**config.mk**
```make
export PLATFORM = asap7
export DESIGN_NAME = rr_arbiter8
export DESIGN_NICKNAME = d
export VERILOG_FILES = /design/src/rtl/rr_arbiter8.sv
export SDC_FILE = /design/constraint.sdc
export NUM_CORES = 1
export LEC_CHECK = 0
export ABC_CLOCK_PERIOD_IN_PS = 270
export BUFFER_PORTS_ARGS = -buffer_cell BUFx4_ASAP7_75t_R
export CORE_ASPECT_RATIO = 1.25
export CORE_MARGIN = 1
export CORE_UTILIZATION = 45
export CORNER = BC
export CTS_CLUSTER_DIAMETER = 20
export DETAILED_ROUTE_END_ITERATION = 7
export GPL_TIMING_DRIVEN = 0
export PLACE_DENSITY_LB_ADDON = 0.3
export SETUP_SLACK_MARGIN = 30.0
export SYNTH_ARGS = -nofsm -noshare
export SYNTH_HDL_FRONTEND = slang
export SYNTH_SLANG_ARGS = --single-unit
```
**constraint.sdc**
```tcl
# times in ps, capacitances in fF
create_clock -name clk -period 270 [get_ports clk]
set_clock_uncertainty 10 [all_clocks]
set_input_delay 40.5 -clock clk [delete_from_list [all_inputs] [get_ports clk]]
set_output_delay 40.5 -clock clk [all_outputs]
set_load 2 [all_outputs]
```
**src/rtl/rr_arbiter8.sv**
```systemverilog
`default_nettype none
// ============================================================================
// rr_arbiter8 : 8-way round-robin arbiter with grant hold and optional limit.
// Optional macro ARB_HEX_EN enables the registered 7-segment winner display.
// Revision: 1.0 - initial release
// ============================================================================
module rr_arbiter8 #(
    parameter int HOLD_MAX = 0
) (
    input  logic       clk,
    input  logic       rst_n,
    input  logic       en,
    input  logic [7:0] req,
    output logic [7:0] gnt,
    output logic [2:0] gnt_idx,
    output logic       gnt_valid,
    output logic [6:0] HEX
);

    typedef enum logic [0:0] {
        ST_IDLE  = 1'b0,
        ST_GRANT = 1'b1
    } state_t;

    localparam bit         c_limit_en  = (HOLD_MAX != 0);
    localparam logic [7:0] c_hold_last = (HOLD_MAX == 0) ? 8'hFF : 8'(HOLD_MAX - 1);

    state_t     r_state;
    state_t     w_state_nxt;
    logic [2:0] r_ptr;
    logic [2:0] w_ptr_nxt;
    logic [7:0] r_hold;
    logic [7:0] w_hold_nxt;
    logic [7:0] r_gnt;
    logic [7:0] w_gnt_nxt;
    logic [2:0] r_idx;
    logic [2:0] w_idx_nxt;
    logic       r_valid;
    logic       w_valid_nxt;

    logic       w_found;
    logic [2:0] w_win;
    logic [2:0] w_cand;
    logic       w_release;

    // Walk offsets from high to low so the closest requester above ptr wins.
    always_comb begin
        w_found = 1'b0;
        w_win   = r_ptr;
        w_cand  = r_ptr;
        for (int i = 7; i >= 0; i--) begin
            w_cand = r_ptr + 3'(i);
            if (req[w_cand]) begin
                w_found = 1'b1;
                w_win   = w_cand;
            end
        end
    end

    assign w_release = !req[r_idx] || !en || (c_limit_en && (r_hold == c_hold_last));

    always_comb begin
        w_state_nxt = r_state;
        w_ptr_nxt   = r_ptr;
        w_hold_nxt  = r_hold;
        w_gnt_nxt   = r_gnt;
        w_idx_nxt   = r_idx;
        w_valid_nxt = r_valid;
        case (r_state)
            ST_IDLE: begin
                if (en && w_found) begin
                    w_state_nxt = ST_GRANT;
                    w_gnt_nxt   = 8'b1 << w_win;
                    w_idx_nxt   = w_win;
                    w_valid_nxt = 1'b1;
                    w_hold_nxt  = 8'd0;
                end
            end
            ST_GRANT: begin
                if (w_release) begin
                    w_state_nxt = ST_IDLE;
                    w_gnt_nxt   = 8'd0;
                    w_valid_nxt = 1'b0;
                    w_ptr_nxt   = r_idx + 3'd1;
                end else if (r_hold != 8'hFF) begin
                    w_hold_nxt = r_hold + 8'd1;
                end
            end
            default: begin
                w_state_nxt = ST_IDLE;
                w_gnt_nxt   = 8'd0;
                w_valid_nxt = 1'b0;
            end
        endcase
    end

    always_ff @(posedge clk or negedge rst_n) begin
        if (!rst_n) begin
            r_state <= ST_IDLE;
            r_ptr   <= 3'd0;
            r_hold  <= 8'd0;
            r_gnt   <= 8'd0;
            r_idx   <= 3'd0;
            r_valid <= 1'b0;
        end else begin
            r_state <= w_state_nxt;
            r_ptr   <= w_ptr_nxt;
            r_hold  <= w_hold_nxt;
            r_gnt   <= w_gnt_nxt;
            r_idx   <= w_idx_nxt;
            r_valid <= w_valid_nxt;
        end
    end

    assign gnt       = r_gnt;
    assign gnt_idx   = r_idx;
    assign gnt_valid = r_valid;

`ifdef ARB_HEX_EN
    logic [6:0] r_hex;
    logic [6:0] w_hex_nxt;

    // Active-low segments, bit6 = g; dash when no grant is active.
    always_comb begin
        w_hex_nxt = 7'b0111111;
        if (w_valid_nxt) begin
            case (w_idx_nxt)
                3'd0:    w_hex_nxt = 7'b1000000;
                3'd1:    w_hex_nxt = 7'b1111001;
                3'd2:    w_hex_nxt = 7'b0100100;
                3'd3:    w_hex_nxt = 7'b0110000;
                3'd4:    w_hex_nxt = 7'b0011001;
                3'd5:    w_hex_nxt = 7'b0010010;
                3'd6:    w_hex_nxt = 7'b0000010;
                default: w_hex_nxt = 7'b1111000;
            endcase
        end
    end

    always_ff @(posedge clk or negedge rst_n) begin
        if (!rst_n) begin
            r_hex <= 7'b0111111;
        end else begin
            r_hex <= w_hex_nxt;
        end
    end

    assign HEX = r_hex;
`else
    assign HEX = 7'b1111111;
`endif

endmodule
`default_nettype wire

```
---- Word level (Yosys, flattened, before mapping) ----
Cells that the tools add are included.
storage, ports and cells
  bits in registers ....................... 16
  input bits .............................. 11
  output and inout bits ................... 19
  word-level logic and storage cells ...... 76
operators by class
  $add $sub $neg .......................... 8
  $lt $le $gt $ge ......................... 9
  equal/unequal tests ..................... 2
  shift operators ......................... 1
  muxes and demuxes ....................... 43
  bitwise gates (word level) .............. 1
  reductions and logical operators ........ 7
operator list
  cell                   count
  $lt A3 B4 Y1 const B   9
  $bmux W1 S3            9
  $mux W3                8
  $mux W1                21
  $mux W8                2
  $pmux W8 S2            1
  $add A3 B3 Y3 const B  4
  $shl A1 B3 Y8 const A  1
  $add A3 B1 Y3 const B  2
  $add A3 B2 Y3 const B  2
  $reduce_and A2 Y1      3
  $pmux W1 S2            2
  $logic_not A1 Y1       2
  $ne A2 B1 Y1 const B   1
  $ne A2 B2 Y1 const B   1
  $logic_and A1 B1 Y1    1
  $logic_or A1 B1 Y1     1
  $not A1 Y1             1

---- Depth between registers and ports, before layout ----
Gate-level depths: netlist of run 1.
  depth in word-level cells ............... 14
  depth in mapped cells ................... 10

---- Worst setup path before layout of run 1 ----
No wires, ideal clock.
  path type ............................... register -> register
  start ................................... register r_ptr[0]
  end ..................................... register r_gnt[0] (netlist: gnt[0])
  arrival time ............................ 241.6 ps
  required time ........................... 245.1 ps
  path slack .............................. 3.4 ps
  cell stages (with the launch flop) ...... 10
  buffers on the path ..................... 1
  path through ............................ DFFASRHQNx1 -> INVx2 -> BUFx2 -> OA211x2 -> OR3x1 -> NAND2x1 -> AO21x1 -> AO221x1 -> OA21x2 -> AO32x1
on the way
  cells in the longest elaborated chain, start to end .. 14
RTL lines
  what                                                         line    source
  start, declared                                              30      logic [2:0] r_ptr;
  start signal, assigned                                       107     r_ptr <= w_ptr_nxt;
  $add A3 B3 Y3                                                52      w_cand = r_ptr + 3'(i);
  $bmux W1 S3                                                  53      if (req[w_cand]) begin
  $mux W1 (not written as such)                                53
  $mux W3 / $mux W1 (equally long branches) (8 in a row)       53
  $shl A1 B3 Y8 / $logic_and A1 B1 Y1 (equally long branches)  73, 71
  $mux W8 / $ne A2 B2 Y1 (equally long branches)               --
  $pmux W8 S2 / $reduce_and A2 Y1 (equally long branches)      --
  end signal, assigned                                         109     r_gnt <= w_gnt_nxt;
  end, declared                                                34      logic [7:0] r_gnt;
Several ways; a longest one is shown, not always the timed one. The select of a mux whose other input is x is not followed.
A chain may end at the register's enable or synchronous reset.

---- Final worst setup path of run 1 ----
  start ................................... register r_ptr[0]
  end ..................................... register r_gnt[4] (netlist: gnt[4])
The elaborated chain is that of the path after synthesis.

==> results of run 1 <==
Yosys cell counts (2+ instances only):
library cell / instances / area (um2)
INVx1: 26 / 1.137
NAND2x1: 20 / 1.750
OA211x2: 20 / 2.333
OR3x1: 17 / 1.487
AO21x1: 16 / 1.400
DFFASRHQNx1: 16 / 6.065
BUFx2: 13 / 0.9477
AO32x1: 8 / 0.9331
OAI21x1: 8 / 0.9331
AND2x2: 6 / 0.5249
AND4x1: 6 / 0.6124
OA21x2: 6 / 0.6124
XNOR2x2: 6 / 0.9623
NOR2x1: 4 / 0.3499
OR2x2: 4 / 0.3499
AOI21x1: 3 / 0.3499
AND3x1: 2 / 0.1750
AOI22x1: 2 / 0.2916
BUFx6f: 2 / 0.2916
OR3x2: 2 / 0.2041
OR5x1: 2 / 0.2333
XOR2x2: 2 / 0.3208
worst paths after layout:
check,endpoint,startpoint,slack [ps]
setup / recovery,gnt[4],r_ptr[0],-6
hold / removal,gnt[3],rst_n,9
setup reg to reg,gnt[4],r_ptr[0],-6
hold reg to reg,gnt_valid,gnt_valid,28
max in group asynchronous,gnt_idx[0],rst_n,227
min in group clk,r_state,en,25
kinds of logic after synthesis:
group,synth area share
buf+inv,0.1115
compound gates,0.3104
other cells,0.001808
xor+xnor,0.05304
simple gates,0.2725
flops,0.2508
area by class of cell:
cell class              count  area (um2)
fillers                   316       20.16
multi-input cells         145       15.69
flip-flops and latches     16       6.065
repair buffers             41       4.359
plain buffers              16       1.866
well taps                  60       1.750
inverters                  27       1.196
tie cells                  23       1.006
clock buffers               4      0.3937
layer usage:
metal | routed length (um) | GRT usage | part of all wire | vias to the layer above
M3 | 289 | 0.1680 | 0.55 | 96
M6 | 0 | 0 | 0 | 0
M7 | 0 | 0 | 0 | -
M2 | 186 | 0.1442 | 0.36 | 1161
M1 | - | - | - | 841
M5 | 11 | 0.01261 | 0.021 | 0
M4 | 35 | 0.02126 | 0.067 | 12
stage by stage:
step           hold slack (ps)  instances
6_report                 9.083        332
5_1_grt                  8.265        332
4_1_cts                  9.543        324
3_5_place_dp             28.72        309
3_3_place_gp             28.19        309
2_1_floorplan            13.60        227
registers in the layout, summed over array words and instances, names as in the netlist:
| name | count |
|---|---|
| r_state | 1 |
| gnt | 8 |
| gnt_valid | 1 |
| r_ptr | 3 |
| gnt_idx | 3 |
repair_timing:
action | CTS | global route
endpoints found under the hold margin | 16 | 0
setup buffers | 10 | 7
gates cloned | 0 | 1
setup endpoints to repair | 13 | 13
resized for setup | 5 | 12
hold buffers | 1 | 0
pin swaps | 10 | 23
==> run summary, run 1 <==
DRC viols = 0
unrepaired setup endpoints after global routing = true
CP max FO = 7
std cell rows = 30
Hold Crit Class = primary input to async pin
Initial Util = 0.4608
Rel. slew slack = 0.8507
Post-Syn Instances = 205
Critical Path Sink Type = flop
Antenna Nets Post-Route = 0
IO buf count = 22
min Tclk post-route = 276.0 ps
worst slew pin tran = 47.79 ps
synthesized area per cell = 0.1180 um2
Top Family by Delay on Critical Path = compound AO/OA/AOI/OAI gates
worst path cell trace = INVx2, BUFx6f, OA211x2, OR3x1, NAND2x1, AO21x1, AO221x1, OA21x2, AO32x1
CTS tree = built
Post-Synthesis Cell Area = 24.19 um2
Synth warnings = 1
Final Hold Violating Endpoints = 0
Pre-antenna DRT Iters = 2
Worst setup SP type = flop
setup_tns = -43.65 ps
global-route wire length before repair = 827 um
Final Util = 0.6158
worst slack, placed = -8.866 ps
hpwl dp = 418.8 um
Critical Path Stages = 9
core box area = 52.49 um2
clk slew on worst S/H paths = 21 ps
Seq/Total Area, Yosys = 0.2508
Max Cap Viol = 0
Sink Count = 16
final slew viol count = 0
layout overhead on the synthesized area = 33.64%
Final Cell Area = 32.32 um2
Setup-failing EPs final = 10
Worst-Skew Late Latency = 32 ps
Largest stage delay, worst path = 62 ps
most common cell after layout, fill and taps aside = INVx1
setup ws final = -5.998 ps
gr usage total = 0.07229
I/O pin total = 30
Die ar. = 87.25 um2
Antenna Cells = 0
drt first-iter violations = 35
status = complete, but fails checks
Worst path slowest cell = DFFASRHQNx1
fraction of layout cells with a size suffix above 1 = 0.4412
Avg WL per Cell = 1.575 um
Vias/cell = 6.355
final WL = 523 um
synthesized flop and latch total = 16
via count = 2110
Area after DPL = 29.39 um2
worst endpoint required time = 280 ps
Netlist cell types = 36
DIE WIDTH = 8.557 um
kind of critical path = flop to flop
Fmax = 3.623 GHz
clk buf depth = 2
die height = 10.20 um
largest net degree at the start of global routing = 17
RePlAce Congestion = 0.5219
clk root buf = BUFx2
grt ovf = 0
final net count = 284
Crit path arrival time = 286 ps
Final Cycle Share = 1.022
crit path buf inv count = 2
vias in the first global route = 1859
Top FF cell, synth = DFFASRHQNx1
H-tree levels = 1
failing checks = negative setup slack
most frequent cells in the layout = INVx1, TIEHIx1, BUFx4, OA211x2
worst reg2reg path depth = 9
Post-synth ARST share = 1.000
CTS Buf Count = 3
Power of run 1 is left out: the tool's default activity adds up to more than one toggle a clock period on the data nets, which glitch-free logic cannot reach.
==> run 2: changes to the inputs <==
- CORE_ASPECT_RATIO: 1.25 -> 0.75
==> run 2 against run 1 <==
Net effect: worst setup slack gained 3.0 ps; routed wire length grew 5.4%; hold slack lost 1.3 ps; global-route usage grew 0.63 points; critical path type unchanged; flip-flop and latch count is the same; utilization shrank 2.0 points; the flow still finishes with violations (negative setup slack); maximum frequency grew 1.1%; cell count shrank 5.7%; critical path depth is the same; register-to-register slack gained 3 ps; first-iteration DRC count grew 80%.
==> run summary, run 2 (synthesis results as in run 1) <==
Fmax = 3.663 GHz (was 3.623 GHz)
setup ws final = -3.020 ps (was -5.998 ps)
Max Cap Viol = 0 (unchanged)
DIE WIDTH = 10.47 um (was 8.557 um)
grt ovf = 0 (unchanged)
status = complete, but fails checks (unchanged)
core box area = 52.31 um2 (was 52.49 um2)
drt first-iter violations = 63 (was 35)
CTS Buf Count = 3 (unchanged)
Avg WL per Cell = 1.760 um (was 1.575 um)
FF-to-FF setup slack = -3 ps (was -6 ps)
IO buf count = 22 (unchanged)
CP max FO = 10 (was 7)
final slew viol count = 0 (unchanged)
final WL = 551 um (was 523 um)
unrepaired setup endpoints after global routing = true (unchanged)
vias in the first global route = 1943 (was 1859)
failing checks = negative setup slack (unchanged)
Setup-failing EPs final = 5 (was 10)
Final Hold Violating Endpoints = 0 (unchanged)
Critical Path Sink Type = flop (unchanged)
hpwl dp = 427.6 um (was 418.8 um)
Vias/cell = 6.942 (was 6.355)
Crit path arrival time = 284 ps (was 286 ps)
RePlAce Congestion = 0.5216 (was 0.5219)
die height = 8.349 um (was 10.20 um)
kind of critical path = flop to flop (unchanged)
gr usage total = 0.07855 (was 0.07229)
Sink Count = 16 (unchanged)
most frequent cells in the layout = INVx1, TIEHIx1, BUFx4, OA211x2, NAND2x1 (was INVx1, TIEHIx1, BUFx4, OA211x2)
Die ar. = 87.37 um2 (was 87.25 um2)
CTS tree = built (unchanged)
Hold Crit Class = primary input to async pin (unchanged)
most common cell after layout, fill and taps aside = INVx1 (unchanged)
H-tree levels = 1 (unchanged)
global-route wire length before repair = 884 um (was 827 um)
clk slew on worst S/H paths = 22 ps (was 21 ps)
Rel. slew slack = 0.8666 (was 0.8507)
Antenna Nets Post-Route = 0 (unchanged)
Final Cycle Share = 1.011 (was 1.022)
Final Util = 0.5959 (was 0.6158)
worst slack, placed = -10.97 ps (was -8.866 ps)
via count = 2173 (was 2110)
final net count = 279 (was 284)
DRC viols = 0 (unchanged)
std cell rows = 23 (was 30)
worst endpoint required time = 281 ps (was 280 ps)
number of flip-flops in the largest register = 8 (unchanged)
Initial Util = 0.4624 (was 0.4608)
Antenna Cells = 0 (unchanged)
clk root buf = BUFx2 (unchanged)
Worst setup SP type = flop (unchanged)
worst slew pin tran = 42.69 ps (was 47.79 ps)
I/O pin total = 30 (unchanged)
Worst-Skew Late Latency = 33 ps (was 32 ps)
fraction of layout cells with a size suffix above 1 = 0.4345 (was 0.4412)
largest net degree at the start of global routing = 17 (unchanged)
setup_tns = -10.37 ps (was -43.65 ps)
clk buf depth = 2 (unchanged)
layout overhead on the synthesized area = 28.87% (was 33.64%)
min Tclk post-route = 273.0 ps (was 276.0 ps)
Pre-antenna DRT Iters = 3 (was 2)
## run 2: through the flow
stage | hold WS [ps] | instance area (um2) | std cells
after CTS | 7.978 | 30.71 | 309
after floorplan | 13.60 | 25.40 | 227
final | 7.809 | 31.17 | 313
after global routing | 7.975 | 31.17 | 313
after detailed placement | 28.80 | 28.99 | 295
after global placement | 28.37 | 28.99 | 295
## run 2: area by class of cell
type / instances / area, um2
Tie cell: 23 / 1.006
Buffer: 16 / 1.808
Fill cell: 298 / 21.14
Clock buffer: 4 / 0.3937
Sequential cell: 16 / 6.065
Inverter: 27 / 1.196
Multi-Input combinational cell: 145 / 15.78
Timing Repair Buffer: 36 / 3.587
Tap cell: 46 / 1.341
## run 2: layer usage
layer  track usage  routed length (um)  up-vias
M1               -                   -      830
M2          0.1902                 217     1177
M3          0.1553                 259      142
M4         0.02301                  59       24
M5         0.01148                  14        0
M6               0                   0        0
M7               0                   0        -
## run 2: worst paths after layout
check,startpoint,endpoint,cells after the start
min in group clk,en,r_state,4
max reg2reg,r_ptr[0],gnt[6],9
max,r_ptr[0],gnt[6],9
min,rst_n,gnt[0],2
min reg2reg,gnt_valid,gnt_valid,1
max in group asynchronous,rst_n,r_ptr[1],2
## run 2: critical path, stage by stage, from the launching register on
cell and delay [ps]:
DFFASRHQNx1 45, BUFx6f 17, BUFx3 20, OA211x2 33, OR3x1 27, NAND2x1 20, AO21x1 18, AO221x2 27
OA21x2 21, AO32x1 19
## run 2: what timing repair did
item,CTS,global route
setup endpoints to repair,13,13
hold buffers,1,0
hold endpoints to repair,16,0
setup buffers,8,4
gates resized for setup,9,3
pin swaps,25,9
gates cloned,1,0
Power of run 2 is left out for the same reason.
